===== src/rtl/mem_port_arbiter_if.sv =====
// Bus bundle for the data-memory port arbiter: the CPU data bus, the single
// memory port and the screen-word stream towards the display serializer.
interface mem_port_arbiter_if #(
  parameter int ADDR_W = 15,
  parameter int DATA_W = 16
);
  // CPU data bus
  logic              cpu_req;
  logic              cpu_we;
  logic [ADDR_W-1:0] cpu_adr;
  logic [DATA_W-1:0] cpu_wdata;
  logic              cpu_ready;
  logic [DATA_W-1:0] cpu_rdata;
  // shared memory port
  logic              mem_load;
  logic [ADDR_W-1:0] mem_adr;
  logic [DATA_W-1:0] mem_din;
  logic [DATA_W-1:0] mem_dout;
  // screen word stream
  logic              vid_enable;
  logic              vid_valid;
  logic              vid_ready;
  logic [DATA_W-1:0] vid_data;
  logic [12:0]       vid_idx;
  logic              vid_frame_start;

  // arbiter side
  modport slave (
    input  cpu_req, cpu_we, cpu_adr, cpu_wdata, mem_dout, vid_enable, vid_ready,
    output cpu_ready, cpu_rdata, mem_load, mem_adr, mem_din,
           vid_valid, vid_data, vid_idx, vid_frame_start
  );

  // environment side (CPU, memory, display)
  modport master (
    output cpu_req, cpu_we, cpu_adr, cpu_wdata, mem_dout, vid_enable, vid_ready,
    input  cpu_ready, cpu_rdata, mem_load, mem_adr, mem_din,
           vid_valid, vid_data, vid_idx, vid_frame_start
  );
endinterface


===== src/rtl/mem_port_arbiter.sv =====
// Shares the single data-memory port between the CPU and the video scan
// engine. The CPU has priority, but video is never denied more than MAX_WAIT
// consecutive cycles while it wants a word. The scan engine walks the screen
// region one word per grant and inserts a blanking gap between frames.
module mem_port_arbiter #(
  parameter int ADDR_W       = 15,
  parameter int DATA_W       = 16,
  parameter int SCREEN_BASE  = 16384,
  parameter int SCREEN_WORDS = 8192,
  parameter int BLANK_CYCLES = 64,
  parameter int MAX_WAIT     = 4
) (
  input  logic               clk,
  input  logic               reset,
  mem_port_arbiter_if.slave  bus
);

  localparam int IDX_W  = 13;
  localparam int BLK_W  = $clog2(BLANK_CYCLES + 1);
  localparam int WAIT_W = $clog2(MAX_WAIT + 1);

  typedef enum logic [1:0] {ST_OFF, ST_SCAN, ST_BLANK} state_t;

  state_t              state_q, state_d;
  logic [IDX_W-1:0]    ptr_q, ptr_d;
  logic [BLK_W-1:0]    blank_q, blank_d;
  logic [WAIT_W-1:0]   wait_q, wait_d;
  logic                vid_valid_q, vid_valid_d;
  logic [DATA_W-1:0]   vid_data_q, vid_data_d;
  logic [IDX_W-1:0]    vid_idx_q, vid_idx_d;

  logic vid_want;
  logic vid_gnt;
  logic cpu_gnt;

  // Per-cycle arbitration: video only wins against a CPU request once its wait budget is spent
  always_comb begin
    vid_want = (state_q == ST_SCAN) && (!vid_valid_q || bus.vid_ready);
    vid_gnt  = vid_want && (!bus.cpu_req || (wait_q == WAIT_W'(MAX_WAIT)));
    cpu_gnt  = bus.cpu_req && !vid_gnt;
  end

  // Memory port steering; reset suppresses CPU handshakes and writes
  always_comb begin
    bus.mem_load  = 1'b0;
    bus.mem_adr   = '0;
    bus.mem_din   = bus.cpu_wdata;
    bus.cpu_ready = 1'b0;
    bus.cpu_rdata = bus.mem_dout;
    if (vid_gnt) begin
      bus.mem_adr = ADDR_W'(SCREEN_BASE) + ADDR_W'(ptr_q);
    end else if (cpu_gnt) begin
      bus.mem_adr   = bus.cpu_adr;
      bus.mem_load  = bus.cpu_we && !reset;
      bus.cpu_ready = !reset;
    end
  end

  // Scan FSM, wait counter and output word register next-state
  always_comb begin
    state_d     = state_q;
    ptr_d       = ptr_q;
    blank_d     = blank_q;
    wait_d      = wait_q;
    vid_valid_d = vid_valid_q;
    vid_data_d  = vid_data_q;
    vid_idx_d   = vid_idx_q;

    if (!vid_want || vid_gnt) begin
      wait_d = '0;
    end else if (wait_q != WAIT_W'(MAX_WAIT)) begin
      wait_d = wait_q + 1'b1;
    end

    // a fetch refills the word register; otherwise acceptance empties it
    if (vid_gnt) begin
      vid_valid_d = 1'b1;
      vid_data_d  = bus.mem_dout;
      vid_idx_d   = ptr_q;
    end else if (vid_valid_q && bus.vid_ready) begin
      vid_valid_d = 1'b0;
    end

    case (state_q)
      ST_OFF: begin
        ptr_d   = '0;
        blank_d = '0;
        if (bus.vid_enable) state_d = ST_SCAN;
      end
      ST_SCAN: begin
        if (vid_gnt) begin
          if (ptr_q == IDX_W'(SCREEN_WORDS - 1)) begin
            ptr_d   = '0;
            state_d = ST_BLANK;
          end else begin
            ptr_d = ptr_q + 1'b1;
          end
        end
      end
      ST_BLANK: begin
        if (blank_q == BLK_W'(BLANK_CYCLES - 1)) begin
          blank_d = '0;
          state_d = ST_SCAN;
        end else begin
          blank_d = blank_q + 1'b1;
        end
      end
      default: state_d = ST_OFF;
    endcase

    // disabling drops any pending word and restarts the frame from index 0
    if (!bus.vid_enable) begin
      state_d     = ST_OFF;
      ptr_d       = '0;
      blank_d     = '0;
      vid_valid_d = 1'b0;
    end
  end

  // State registers with synchronous reset
  always_ff @(posedge clk) begin
    if (reset) begin
      state_q     <= ST_OFF;
      ptr_q       <= '0;
      blank_q     <= '0;
      wait_q      <= '0;
      vid_valid_q <= 1'b0;
      vid_data_q  <= '0;
      vid_idx_q   <= '0;
    end else begin
      state_q     <= state_d;
      ptr_q       <= ptr_d;
      blank_q     <= blank_d;
      wait_q      <= wait_d;
      vid_valid_q <= vid_valid_d;
      vid_data_q  <= vid_data_d;
      vid_idx_q   <= vid_idx_d;
    end
  end

  assign bus.vid_valid       = vid_valid_q;
  assign bus.vid_data        = vid_data_q;
  assign bus.vid_idx         = vid_idx_q;
  assign bus.vid_frame_start = vid_valid_q && (vid_idx_q == '0);

endmodule


===== src/flat_wrapper.sv =====
// flat-port wrapper written by rule: the top's interface ports become plain ports
module mem_port_arbiter_flat 
#(
  parameter int ADDR_W       = 15,
  parameter int DATA_W       = 16,
  parameter int SCREEN_BASE  = 16384,
  parameter int SCREEN_WORDS = 8192,
  parameter int BLANK_CYCLES = 64,
  parameter int MAX_WAIT     = 4
)
  (clk, reset, bus_cpu_req, bus_cpu_we, bus_cpu_adr, bus_cpu_wdata, bus_mem_dout, bus_vid_enable, bus_vid_ready, bus_cpu_ready, bus_cpu_rdata, bus_mem_load, bus_mem_adr, bus_mem_din, bus_vid_valid, bus_vid_data, bus_vid_idx, bus_vid_frame_start);
  mem_port_arbiter_if #(.ADDR_W(ADDR_W), .DATA_W(DATA_W)) bus_i ();
  input  logic clk;
  input  logic reset;
  input wire logic [$bits(bus_i.cpu_req)-1:0] bus_cpu_req;
  input wire logic [$bits(bus_i.cpu_we)-1:0] bus_cpu_we;
  input wire logic [$bits(bus_i.cpu_adr)-1:0] bus_cpu_adr;
  input wire logic [$bits(bus_i.cpu_wdata)-1:0] bus_cpu_wdata;
  input wire logic [$bits(bus_i.mem_dout)-1:0] bus_mem_dout;
  input wire logic [$bits(bus_i.vid_enable)-1:0] bus_vid_enable;
  input wire logic [$bits(bus_i.vid_ready)-1:0] bus_vid_ready;
  output wire logic [$bits(bus_i.cpu_ready)-1:0] bus_cpu_ready;
  output wire logic [$bits(bus_i.cpu_rdata)-1:0] bus_cpu_rdata;
  output wire logic [$bits(bus_i.mem_load)-1:0] bus_mem_load;
  output wire logic [$bits(bus_i.mem_adr)-1:0] bus_mem_adr;
  output wire logic [$bits(bus_i.mem_din)-1:0] bus_mem_din;
  output wire logic [$bits(bus_i.vid_valid)-1:0] bus_vid_valid;
  output wire logic [$bits(bus_i.vid_data)-1:0] bus_vid_data;
  output wire logic [$bits(bus_i.vid_idx)-1:0] bus_vid_idx;
  output wire logic [$bits(bus_i.vid_frame_start)-1:0] bus_vid_frame_start;
  assign bus_i.cpu_req = bus_cpu_req;
  assign bus_i.cpu_we = bus_cpu_we;
  assign bus_i.cpu_adr = bus_cpu_adr;
  assign bus_i.cpu_wdata = bus_cpu_wdata;
  assign bus_i.mem_dout = bus_mem_dout;
  assign bus_i.vid_enable = bus_vid_enable;
  assign bus_i.vid_ready = bus_vid_ready;
  assign bus_cpu_ready = bus_i.cpu_ready;
  assign bus_cpu_rdata = bus_i.cpu_rdata;
  assign bus_mem_load = bus_i.mem_load;
  assign bus_mem_adr = bus_i.mem_adr;
  assign bus_mem_din = bus_i.mem_din;
  assign bus_vid_valid = bus_i.vid_valid;
  assign bus_vid_data = bus_i.vid_data;
  assign bus_vid_idx = bus_i.vid_idx;
  assign bus_vid_frame_start = bus_i.vid_frame_start;
  mem_port_arbiter #(.ADDR_W(ADDR_W), .DATA_W(DATA_W), .SCREEN_BASE(SCREEN_BASE), .SCREEN_WORDS(SCREEN_WORDS), .BLANK_CYCLES(BLANK_CYCLES), .MAX_WAIT(MAX_WAIT)) u_core (.clk(clk), .reset(reset), .bus(bus_i));
endmodule

===== config.mk =====
export PLATFORM = asap7
export DESIGN_NAME = mem_port_arbiter_flat
export DESIGN_NICKNAME = d
export VERILOG_FILES = /design/src/rtl/mem_port_arbiter_if.sv /design/src/rtl/mem_port_arbiter.sv /design/src/flat_wrapper.sv
export SDC_FILE = /design/constraint.sdc
export NUM_CORES = 1
export LEC_CHECK = 0
export BUFFER_PORTS_ARGS = -buffer_cell BUFx2_ASAP7_75t_R
export CAP_MARGIN = 20
export CORE_MARGIN = 1
export CORE_UTILIZATION = 39
export CORNER = TC
export DETAILED_ROUTE_END_ITERATION = 10
export PLACE_DENSITY_LB_ADDON = 0.2
export SLEW_MARGIN = 20
export SYNTH_ARGS = -nofsm -noshare
export SYNTH_HDL_FRONTEND = slang
export SYNTH_SLANG_ARGS = --single-unit
export TNS_END_PERCENT = 100

===== constraint.sdc =====
# times in ps, capacitances in fF
create_clock -name clk -period 470 [get_ports clk]
set_input_delay 47 -clock clk [delete_from_list [all_inputs] [get_ports clk]]
set_output_delay 47 -clock clk [all_outputs]
set_load 10 [all_outputs]

Word-level counts from Yosys, hierarchy flattened. Index checks and enable logic that the tools add are counted.

Bits in registers: 55. Bits of input ports: 53. Output and inout port bits: 80.

Add/subtract/negate cells: 4. Equal/unequal tests: 9. Multiplexer cells: 17. Bitwise logic cells: 1. Reductions and logical operators: 23.

Operators by type and width (number): 2-to-1 mux 15 bit (2); 2-to-1 mux 13 bit (2); case mux 13 bit (2 select lines) (1); adder 15 x 13 -> 15 bit (first input constant) (1); case mux 7 bit (2 select lines) (1); adder 13 x 1 -> 13 bit (second input constant) (1); == test 13 bit (second input constant) (1); zero test 13 bit (1); adder 7 x 1 -> 7 bit (second input constant) (1); == test 7 x 6 -> 1 bit (second input constant) (1); 2-to-1 mux 7 bit (1); logical AND 1 bit (6); 2-to-1 mux 1 bit (6); 2-to-1 mux 2 bit (3); case mux 2 bit (3 select lines) (1); nonzero test 2 bit (3); zero test 1 bit (5); inequality test 2 x 1 -> 1 bit (second input constant) (2); OR reduction 2 bit (2); adder 3 x 1 -> 3 bit (second input constant) (1); == test 3 bit (second input constant) (1); logical OR 1 bit (3); inequality test 3 bit (second input constant) (1); AND reduction 3 bit (1); 6 further kinds (6).

Logic depth before layout (Yosys ltp). Gate-level depths: netlist of run 1.

Depth in word-level cells: 8. Mapped depth: 7. Gate-level depth less buffers: 5.

Worst setup path after synthesis of run 1. No wires, ideal clock.

Path type: register to output. From: register u_core.wait_q[0]. To: output port bus_mem_load. Arrival: 319.7 ps. Data required time: 423.0 ps. Slack: 103.3 ps. Stages on the path, launching flop included: 8. Buffers on the path: 2. Cell sequence: DFFHQNx1 > INVx1 > OA31x2 > OR3x1 > BUFx3 > BUFx3 > AND3x1 > AND2x2.

Longest elaborated chain between the ends: 7.

RTL lines: from (decl) (RTL line mem_port_arbiter.sv:27) `logic [WAIT_W-1:0] wait_q, wait_d;`; from (signal assigned) (RTL line mem_port_arbiter.sv:134) `wait_q <= wait_d;`; == test 3 bit * (RTL line mem_port_arbiter.sv:39) `vid_gnt = vid_want && (!bus.cpu_req || (wait_q == WAIT_W'(MAX_WAIT)));`; logical OR 1 bit * (RTL line mem_port_arbiter.sv:39); logical AND 1 bit * (RTL line mem_port_arbiter.sv:39); zero test 1 bit (RTL line mem_port_arbiter.sv:40) `cpu_gnt = bus.cpu_req && !vid_gnt;`; logical AND 1 bit (RTL line mem_port_arbiter.sv:40); 2-to-1 mux 1 bit (RTL line mem_port_arbiter.sv:52) `end else if (cpu_gnt) begin`; 2-to-1 mux 1 bit * (RTL line mem_port_arbiter.sv:50) `if (vid_gnt) begin`; to (decl) (RTL line flat_wrapper.sv:24) `output wire logic [$bits(bus_i.mem_load)-1:0] bus_mem_load;`.

Every way passes the cells marked *; elsewhere a longest branch is shown, timed or not.

Worst setup path in the final report of run 1.
From: register u_core.state_q[1]. To: output port bus_mem_load.

Longest elaborated chain between the ends: 7.

RTL lines: from (decl) (RTL line mem_port_arbiter.sv:24) `state_t state_q, state_d;`; from (signal assigned) (RTL line mem_port_arbiter.sv:131) `state_q <= state_d;`; == test 2 x 1 -> 1 bit * (RTL line mem_port_arbiter.sv:38) `vid_want = (state_q == ST_SCAN) && (!vid_valid_q || bus.vid_ready);`; logical AND 1 bit * (RTL line mem_port_arbiter.sv:38); logical AND 1 bit * (RTL line mem_port_arbiter.sv:39); zero test 1 bit (RTL line mem_port_arbiter.sv:40); logical AND 1 bit (RTL line mem_port_arbiter.sv:40); 2-to-1 mux 1 bit (RTL line mem_port_arbiter.sv:52); 2-to-1 mux 1 bit * (RTL line mem_port_arbiter.sv:50).

Marked as above.

==> qor.txt, run 1 <==
=========================================================================================
Design area                                                                    48.4 sq um
Post-Synthesis Mean Instance Area                                             0.121 sq um
Proportion of register bits with asynchronous set or reset after synthesis             0%
Total overflow reported by the global router                                            0
I/O pin cnt                                                                           133
Largest voltage drop on the vdd net                                               2.05 mV
Global-route usage over all layers                                                  7.34%
Final wirelength                                                                   938 um
Adder-Cell Fraction of Synth Area                                                      0%
Slowest cell on the critical path                                                DFFHQNx1
Dominant combinational cell family by area after synthesis                   compound AO/OA/AOI/OAI gates
Total Die Area                                                                  152 sq um
Average routed wire per standard cell                                             1.95 um
RSZ-0062 raised after global routing                                                false
Fraction of the mapped netlist area in simple logic gates                           21.3%
Latest clock arrival within the worst-skew pair                                     59 ps
First-pass iteration count of the detailed router                                       3
YS warnings                                                                             1
Area growth, synth to finish                                                        16.8%
Category of the worst setup path launch point                                        flop
Hold-fix buffer count after cts                                                         0
# rows                                                                                 37
Commonest register cell after synthesis                                          DFFHQNx1
Highest clock rate                                                               2300 MHz
Compound-gate portion of the synthesized area                                       24.2%
Level count of the clock H-tree                                                         2
Most used standard cell by instance count after synthesis                        DFFHQNx1
DRC violation total after the first TritonRoute iteration                             106
Most frequent cells after synthesis                                          DFFHQNx1, INVx1, BUFx2
Minimum setup slack in the final design                                           34.5 ps
Parity-gate share of the synthesized area counting xor and xnor cells               1.16%
Clock network power share                                                           22.3%
Slew at the pin with the worst max-slew slack                                     95.2 ps
Layout cell share with drive strength beyond 1                                      45.7%
Number of clock buffers inserted by TritonCTS                                           5
Fill cell count                                                                       560
Max capacitance violation total                                                         0
Number of antenna-violating nets in the routed design                                   0
Number of standard cells after synthesis                                              342
CTS root buf                                                                        BUFx2
Required time reported for the critical path endpoint                              423 ps
Fraction of power spent switching nets                                              33.9%
Post-DP Area                                                                   47.7 sq um
Placeable core region                                                           102 sq um
Detailed-route DRC error count                                                          0
First-pass GRT wire length                                                        1440 um
Post-CTS Resized                                                                        0
Library cells used by synthesis                                                        31
Total number of vias                                                                3,231
Setup-violating endpoint count in the final report                                      0
Part of the power in combinational logic                                            26.0%
Share of total power in sequential cells                                            51.8%
Stage delay of the slowest cell on the critical path                                93 ps
Buffer depth of the longest clock path                                                  2
Crit path kind                                                                 reg -> out
Dominant cells by area after synthesis                                       DFFHQNx1, OA211x2, BUFx2
Worst Path Max Fanout                                                                  14
Placed wire-length estimate after detailed placement                               721 um
Cell area after synthesis                                                      41.5 sq um
Worst-path cell chain                                                        NAND2x1, OR3x1, BUFx3, AND3x1, AND2x2, BUFx2
Max-slew violations                                                                     0
Internal power of the cells                                                      0.186 mW
M2 track utilization from global routing                                            16.6%
Post-CTS Setup Inserts                                                                  0
Overall die height                                                                12.3 um
Status                                                                       complete, no violations
Switching power of the nets                                                     0.0955 mW
Horizontal die dimension                                                          12.3 um
Total of buffers placed on input and output ports                                     100
Area share of the largest cell type after synthesis                                 38.7%
M3 track demand over resource in global routing                                     13.6%
Syn nets                                                                              395
Arr. time, crit path                                                               389 ps
Portion of the post-synthesis area used by sequential elements                      38.7%
Total negative slack for setup checks                                                0 ps
Portion of the clock cycle consumed by the worst path in the final layout           92.7%
# diodes                                                                                0
Initial Utilization                                                                 40.5%
Tightest Hold Check Type                                                        in -> reg
Post-DR vias/cell                                                                    6.72
Clock tree from TritonCTS                                                            done
Final min period                                                                   436 ps
Busiest grt layer                                                                      M2
Placer's final routability congestion estimate                                      0.523
Cell accounting for the most synthesized area                                    DFFHQNx1
Minimum setup slack after placement                                                106 ps
Largest net degree at the start of global routing                                      27
Final Hold Fails                                                                        0
Lkg Pwr                                                                           43.6 nW
Vias in the first global route                                                      2,954
Final core area utilization                                                         47.2%
Total power density per cell area                                            5820 nW/um^2
Clock transition at the registers of the reported paths                             47 ps
M4 track utilization from global routing                                            2.82%
PnR Total Power                                                                  0.282 mW
CTS Sinks                                                                              55
#FFs+latches synth                                                                     55
Normalized max-slew margin                                                          70.3%
Number of nets in the layout                                                          459
Critical Path Sink Type                                                       output port
Final clock skew                                                                  5.64 ps
=========================================================================================
-- routing by layer --
| metal | part of all wire [%] | vias up | routed length, um |
|---|---|---|---|
| M4 | 11 | 81 | 102 |
| M6 | 0 | 0 | 0 |
| M2 | 39 | 1660 | 366 |
| M3 | 43 | 215 | 404 |
| M7 | 0 | - | 0 |
| M1 | - | 1273 | - |
| M5 | 6.8 | 2 | 64 |
-- power groups by stage --
stage	Clock (mW)	Combinational (mW)	Sequential [mW]
after floorplan	0	0.0684	0.152
after global placement	0	0.0733	0.152
after detailed placement	0	0.0735	0.152
after CTS	0.0640	0.0737	0.146
after global routing	0.0679	0.0757	0.146
final	0.0628	0.0732	0.146
-- placed cells by master, fill, tap and decap left out, drive strengths merged, types with 2 or more instances in the layout --
| cell type | n |
|---|---|
| BUF | 114 |
| DFFHQN | 55 |
| INV | 54 |
| OA211 | 31 |
| NAND2 | 19 |
| OR2 | 18 |
| AO32 | 14 |
| AO21 | 11 |
| OR3 | 10 |
| AND3 | 10 |
| OR4 | 10 |
| NOR2 | 9 |
| AND2 | 9 |
| OA21 | 9 |
| AOI21 | 6 |
| AND4 | 5 |
| OAI21 | 4 |
| AOI211 | 4 |
| AND5 | 3 |
| XOR2 | 2 |
| OR5 | 2 |
| AOI221 | 2 |
-- through the flow --
step	cells	hold WS [ps]
4_1_cts	481	2.92
3_3_place_gp	473	61.1
2_1_floorplan	342	56.2
6_report	481	3.69
5_1_grt	481	1.42
3_5_place_dp	473	60.7
-- state kept, by name, indices dropped and copies added (netlist names) --
| signal | count |
|---|---|
| u_core.blank_q | 7 |
| u_core.bus.vid_data | 16 |
| u_core.bus.vid_idx | 13 |
| u_core.bus.vid_valid | 1 |
| u_core.ptr_q | 13 |
| u_core.state_q | 2 |
| u_core.wait_q | 3 |
-- area by class of cell --
cell class	count	area, sq um	share of cell area (%)
inverter	54	2.38	4.91
tap	74	2.16	4.46
multi-input combinational	184	19.4	40.0
sequential	55	16.0	33.1
timing repair buffer	106	7.81	16.1
clock buffer	8	0.671	1.39
-- worst max-delay path: cells and delay by family, from the launching register on --
| kind | cells | cell delay [ps] |
|---|---|---|
| simple gates | 4 | 156 |
| flops | 1 | 93 |
| buf+inv | 2 | 77 |
-- cell families after synthesis --
logic type,count (synthesis)
xor gates and xnor gates,3
buffers and inverters,103
and+or+nand+nor,96
AOI/OAI and AO/OA,85
DFF,55
-- path summary, 6_finish.rpt --
check                           end  slack [ps]               from  cells past startpoint
max                    bus_mem_load          34  u_core.state_q[1]                      6
min          u_core.bus.vid_idx[10]           4              reset                      3
max reg2reg         u_core.ptr_q[2]         110  u_core.state_q[1]                      6
min reg2reg       u_core.blank_q[6]          60  u_core.blank_q[6]                      2
Note: power is estimated with default switching activity, not from simulation.
==> inputs of run 2 (changes only) <==
ABC_AREA = 1   (was not set)
PLACE_DENSITY = 0.77   (was not set)
PLACE_DENSITY_LB_ADDON = not set   (was 0.2)
clock period = 430 ps   (was 470 ps; I/O delays follow)
==> qor.txt, run 2 <==
=========================================================================================
Layout cell share with drive strength beyond 1                                      44.7%   was 45.7%
RSZ-0062 raised after global routing                                                false   unchanged
Level count of the clock H-tree                                                         2   unchanged
Max-slew violations                                                                     0   unchanged
Horizontal die dimension                                                          12.6 um   was 12.3 um
Top library cells by usage in the layout, fill and taps aside                BUFx2, INVx1, DFFHQNx1   was BUFx2, DFFHQNx1, INVx1
Latest clock arrival within the worst-skew pair                                     61 ps   was 59 ps
Final wirelength                                                                   856 um   was 938 um
Slowest cell on the critical path                                                DFFHQNx2   was DFFHQNx1
Stage delay of the slowest cell on the critical path                                86 ps   was 93 ps
Total of buffers placed on input and output ports                                     100   unchanged
Category of the worst setup path launch point                                        flop   unchanged
Initial Utilization                                                                 39.7%   was 40.5%
Worst Path Max Fanout                                                                  14   unchanged
Largest voltage drop on the vdd net                                               2.50 mV   was 2.05 mV
Proportion of register bits with asynchronous set or reset after synthesis             0%   unchanged
I/O pin cnt                                                                           133   unchanged
Post-DP Area                                                                   50.7 sq um   was 47.7 sq um
Syn nets                                                                              427   was 395
M2 track utilization from global routing                                            14.8%   was 16.6%
Internal reg-to-reg setup slack                                                    103 ps   was 110 ps
Area growth, synth to finish                                                        18.8%   was 16.8%
Required time reported for the critical path endpoint                              387 ps   was 423 ps
Cell seen most often among critical-path stages                                    NOR2x2
Final min period                                                                   405 ps
Portion of the post-synthesis area used by sequential elements                      36.3%   was 38.7%
Portion of the clock cycle consumed by the worst path in the final layout           94.1%
Detailed-route DRC error count                                                          0   unchanged
Buffer depth of the longest clock path                                                  2   unchanged
Global-route usage over all layers                                                  6.52%   was 7.34%
Number of clock buffers inserted by TritonCTS                                           5   unchanged
Final Hold Fails                                                                        0   unchanged
Cell area after synthesis                                                      44.2 sq um   was 41.5 sq um
Number of nets in the layout                                                          499   was 459
#FFs+latches synth                                                                     55   unchanged
Library cells used by synthesis                                                        30   was 31
Dominant cells by area after synthesis                                       DFFHQNx1, OA21x2, NOR2x1   was DFFHQNx1, OA211x2, BUFx2
Lkg Pwr                                                                           49.1 nW   was 43.6 nW
M4 track utilization from global routing                                            1.95%   was 2.82%
Critical Path Sink Type                                                       output port   unchanged
Arr. time, crit path                                                               362 ps   was 389 ps
Overall die height                                                                12.6 um   was 12.3 um
First-pass GRT wire length                                                        1410 um   was 1440 um
Most frequent cells after synthesis                                          DFFHQNx1, INVx1, BUFx2   unchanged
Post-DR vias/cell                                                                    5.96   was 6.72
Total number of vias                                                                3,129   was 3,231
Vias in the first global route                                                      3,109   was 2,954
Fill cell count                                                                       538   was 560
CTS Sinks                                                                              55   unchanged
Tightest Hold Check Type                                                        in -> reg   unchanged
Busiest grt layer                                                                      M2   unchanged
Leading cell type in the layout, fill and taps excluded                             BUFx2   unchanged
First-pass iteration count of the detailed router                                       3   unchanged
Total negative slack for setup checks                                                0 ps   unchanged
Number of standard cells after synthesis                                              374   was 342
Commonest register cell after synthesis                                          DFFHQNx1   unchanged
Most used standard cell by instance count after synthesis                        DFFHQNx1   unchanged
Max capacitance violation total                                                         0   unchanged
Flip-flop count of the largest register, all copies and words added                    16   unchanged
Average routed wire per standard cell                                             1.63 um   was 1.95 um
Status                                                                       complete, no violations   unchanged
Total power density per cell area                                            6060 nW/um^2   was 5820 nW/um^2
Total Die Area                                                                  160 sq um   was 152 sq um
Placeable core region                                                           111 sq um   was 102 sq um
Setup-violating endpoint count in the final report                                      0   unchanged
Total overflow reported by the global router                                            0   unchanged
Crit path kind                                                                 reg -> out   unchanged
CTS root buf                                                                        BUFx2   unchanged
Cell accounting for the most synthesized area                                    DFFHQNx1   unchanged
Normalized max-slew margin                                                          61.5%   was 70.3%
Slew at the pin with the worst max-slew slack                                      123 ps   was 95.2 ps
Design area                                                                    52.5 sq um   was 48.4 sq um
Area share of the largest cell type after synthesis                                 36.3%   was 38.7%
Placer's final routability congestion estimate                                      0.555   was 0.523
Final clock skew                                                                  6.40 ps   was 5.64 ps
M3 track demand over resource in global routing                                     12.6%   was 13.6%
Clock transition at the registers of the reported paths                             53 ps   was 47 ps
Hold-fix buffer count after cts                                                         0   unchanged
Placed wire-length estimate after detailed placement                               683 um   was 721 um
# rows                                                                                 39   was 37
# diodes                                                                                0   unchanged
Largest net degree at the start of global routing                                      33   was 27
Clock tree from TritonCTS                                                            done   unchanged
DRC violation total after the first TritonRoute iteration                              38   was 106
Post-Synthesis Mean Instance Area                                             0.118 sq um   was 0.121 sq um
YS warnings                                                                             1   unchanged
Worst-path cell chain                                                        INVx4, NOR2x2, NAND2x2, NOR2x2, NOR2x1, AND3x1, BUFx2   was NAND2x1, OR3x1, BUFx3, AND3x1, AND2x2, BUFx2
Highest clock rate                                                               2470 MHz
Number of antenna-violating nets in the routed design                                   0   unchanged
=========================================================================================
run 2: worst paths after layout:
kind | start | end | cells past startpoint
setup / recovery | u_core.state_q[1] | bus_mem_load | 7
hold / removal | bus_mem_dout[2] | u_core.bus.vid_data[2] | 3
setup reg to reg | u_core.state_q[1] | u_core.ptr_q[7] | 8
hold reg to reg | u_core.blank_q[6] | u_core.blank_q[6] | 1
run 2: metal layers:
layer / vias to the layer above / part of all wire [%] / wire length (um)
M7: - / 0 / 0
M4: 95 / 7.4 / 63
M3: 155 / 47 / 400
M1: 1301 / - / -
M5: 6 / 5.7 / 49
M6: 0 / 0 / 0
M2: 1572 / 40 / 342
run 2: cell type report:
cell class	count	area [sq um]	share of cell area (%)
timing repair buffer	111	8.37	15.9
clock inverter	2	0.394	0.750
tap	78	2.27	4.33
clock buffer	6	0.802	1.53
inverter	55	2.49	4.75
multi-input combinational	218	22.1	42.1
sequential	55	16.1	30.6
run 2: worst max-delay path: cells and delay by family (launching register included):
family,cells,cell delay [ps]
buffers and inverters,2,61
AND/OR/NAND/NOR,5,152
flip-flops,1,86
run 2: power breakdown:
part           internal [mW]  switching (mW)
logic                 0.0229          0.0508
clock network         0.0379          0.0513
registers              0.154         0.00138
total                  0.215           0.103
run 2: what timing repair did:
| item | in CTS | in global routing |
|---|---|---|
| pin swaps | 0 | 1 |
| gates resized for setup | 2 | 0 |
| endpoints found under the setup margin | 13 | 11 |
| hold endpoints to repair | 0 | 0 |
| setup buffers | 1 | 6 |
run 2: stage by stage:
step	instances	power (mW)	util [%]	setup WS, ps	hold slack, ps
floorplan	374	0.232	-	111	52.2
global placement	510	0.235	45.5	64.5	53.9
detailed placement	510	0.235	45.5	55.6	53.6
CTS	519	0.319	46.6	6.64	9.01
global route	525	0.327	47.1	11.1	4.61
finish	525	0.318	47.1	25.5	10.1
run 2: cell families (layout without fill, tap and decap cells):
| group | count (synthesis) | count (layout) | share of synthesized area, % |
|---|---|---|---|
| DFF | 55 | 55 | 36.3 |
| and+or+nand+nor | 112 | 112 | 24.6 |
| AOI/OAI and AO/OA | 101 | 101 | 23.5 |
| buffers and inverters | 101 | 174 | 13.7 |
| xor gates and xnor gates | 5 | 5 | 1.81 |
==> inputs of run 3 (changes only) <==
ABC_AREA = not set   (was 1)
PLACE_DENSITY = 0.78   (was 0.77)
==> qor.txt, run 3 (same netlist as run 1, synthesis figures left out) <==
========================================================================================
Largest voltage drop on the vdd net                                              2.65 mV   was 2.50 mV
Required time reported for the critical path endpoint                             387 ps   about the same
Final wirelength                                                                  898 um   was 856 um
Final min period                                                                  412 ps   was 405 ps
Number of clock buffers inserted by TritonCTS                                          5   unchanged
Horizontal die dimension                                                         12.3 um   was 12.6 um
Setup-violating endpoint count in the final report                                     0   unchanged
Portion of the clock cycle consumed by the worst path in the final layout          95.7%   was 94.1%
Part of the power in combinational logic                                           25.7%   was 23.2%
DRC violation total after the first TritonRoute iteration                            105   was 38
Status                                                                      complete, no violations   unchanged
Critical Path Sink Type                                                      output port   unchanged
Buffer depth of the longest clock path                                                 2   unchanged
Top library cells by usage in the layout, fill and taps aside               BUFx2, DFFHQNx1, INVx1   was BUFx2, INVx1, DFFHQNx1
Total Die Area                                                                 152 sq um   was 160 sq um
Layout cell share with drive strength beyond 1                                     46.1%   was 44.7%
Initial Utilization                                                                40.5%   was 39.7%
Sequential standard cell area                                                 16.0 sq um   was 16.1 sq um
Final core area utilization                                                        47.4%   was 47.1%
Fill cell count                                                                      528   was 538
Vias in the first global route                                                     3,105   was 3,109
Flip-flop count of the largest register, all copies and words added                   16   unchanged
Highest clock rate                                                              2430 MHz   was 2470 MHz
Placed wire-length estimate after detailed placement                              710 um   was 683 um
Total of buffers placed on input and output ports                                    100   unchanged
Clock transition at the registers of the reported paths                            48 ps   was 53 ps
Clock network power share                                                          23.5%   was 28.0%
Largest net degree at the start of global routing                                     29   was 33
First-pass GRT wire length                                                       1440 um   was 1410 um
Latest clock arrival within the worst-skew pair                                    60 ps   was 61 ps
Overall die height                                                               12.3 um   was 12.6 um
Normalized max-slew margin                                                         65.9%   was 61.5%
Fraction of power spent switching nets                                             33.6%   was 32.5%
Arr. time, crit path                                                              369 ps   was 362 ps
Switching power of the nets                                                     0.105 mW   was 0.103 mW
Total overflow reported by the global router                                           0   unchanged
Share of total power in sequential cells                                           50.8%   was 48.8%
Tightest Hold Check Type                                                       in -> reg   unchanged
Clock tree from TritonCTS                                                           done   unchanged
Total power density per cell area                                           6450 nW/um^2   was 6060 nW/um^2
Area growth, synth to finish                                                       17.2%   was 18.8%
Leading cell type in the layout, fill and taps excluded                            BUFx2   unchanged
Total number of vias                                                               3,320   was 3,129
Average routed wire per standard cell                                            1.86 um   was 1.63 um
Number of nets in the layout                                                         460   was 499
Slew at the pin with the worst max-slew slack                                     109 ps   was 123 ps
# diodes                                                                               0   unchanged
Global-route usage over all layers                                                 7.21%   was 6.52%
Detailed-route DRC error count                                                         0   unchanged
# rows                                                                                37   was 39
Category of the worst setup path launch point                                       flop   unchanged
First-pass iteration count of the detailed router                                      4   was 3
RSZ-0062 raised after global routing                                               false   unchanged
Post-DR vias/cell                                                                   6.89   was 5.96
Worst Path Max Fanout                                                                 15   was 14
Internal power of the cells                                                     0.208 mW   was 0.215 mW
Level count of the clock H-tree                                                        2   unchanged
Lkg Pwr                                                                          44.0 nW   was 49.1 nW
CTS root buf                                                                       BUFx2   unchanged
Final Hold Fails                                                                       0   unchanged
I/O pin cnt                                                                          133   unchanged
Placeable core region                                                          102 sq um   was 111 sq um
Multi-input gate area                                                         19.4 sq um   was 22.1 sq um
Placer's final routability congestion estimate                                     0.559   was 0.555
CTS Sinks                                                                             55   unchanged
Final clock skew                                                                 6.39 ps   was 6.40 ps
Max-slew violations                                                                    0   unchanged
Number of antenna-violating nets in the routed design                                  0   unchanged
Crit path kind                                                                reg -> out   unchanged
Max capacitance violation total                                                        0   unchanged
Total negative slack for setup checks                                               0 ps   unchanged
========================================================================================
[run 3: cell count changes in the layout (fill, tap and decap cells not counted), moves of 8 or more]
| cell | before | now |
|---|---|---|
| AO32x1 | 1 | 14 |
| NOR2x1 | 40 | 9 |
| OR4x1 | 2 | 10 |
| OA211x2 | 2 | 31 |
| AND2x2 | 21 | 9 |
| AO21x1 | 30 | 11 |
| OA21x2 | 40 | 9 |
| AOI21x1 | 15 | 6 |
| OR2x2 | 2 | 18 |
[run 3: worst max-delay path, cell delays in order (launching register included)]
cell and delay, ps:
DFFHQNx1 74, INVx1 19, OA31x2 34, OR3x2 57, AND2x2 43, AO32x1 39, BUFx2 37
[run 3: power groups by stage]
stage                     Combinational (mW)  Clock [mW]  Sequential, mW
final                                 0.0804      0.0738           0.159
after global placement                0.0801           0           0.166
after floorplan                       0.0748           0           0.166
after global routing                  0.0831      0.0791           0.160
after detailed placement              0.0805           0           0.166
after CTS                             0.0808      0.0753           0.159
[run 3: per-layer routing]
layer  part of all wire [%]  track usage [%]  wire length (um)
M7                        0                0                 0
M4                       12             3.06               107
M5                      5.5             2.50                49
M2                       36             15.4               320
M6                     0.11            0.210                 1
M3                       47             14.2               419
[run 3: layout make-up]
class                      instances  share of cell area, %
tap                               74                   4.44
multi-input combinational        184                   39.9
inverter                          54                   4.89
clock inverter                     1                  0.150
clock buffer                       7                   1.41
sequential                        55                   33.0
timing repair buffer             107                   16.2
[run 3: per-stage QoR]
stage	power [mW]	setup WS (ps)	cell area, sq um	cells	hold WS (ps)
after floorplan	0.241	67.3	41.5	342	52.2
after global placement	0.246	82.4	47.7	473	61.2
after detailed placement	0.247	78.2	47.7	473	62.4
after CTS	0.315	4.30	48.6	482	14.4
after global routing	0.322	2.52	48.6	482	14.6
final	0.313	18.5	48.6	482	15.1
[run 3: timing repair]
item | CTS | global route
hold endpoints to repair | 1 | 0
hold buffers | 1 | 0
resized for setup | 0 | 1
setup endpoints to repair | 0 | 14
setup buffers | 0 | 0
[run 3: path summary, 6_finish.rpt]
| path | slack (ps) | cells past startpoint | startpoint | endpoint |
|---|---|---|---|---|
| max | 18 | 6 | u_core.wait_q[0] | bus_mem_adr[10] |
| min | 15 | 4 | reset | u_core.bus.vid_idx[10] |
| max reg2reg | 90 | 7 | u_core.wait_q[0] | u_core.ptr_q[11] |
| min reg2reg | 61 | 2 | u_core.blank_q[6] | u_core.blank_q[6] |
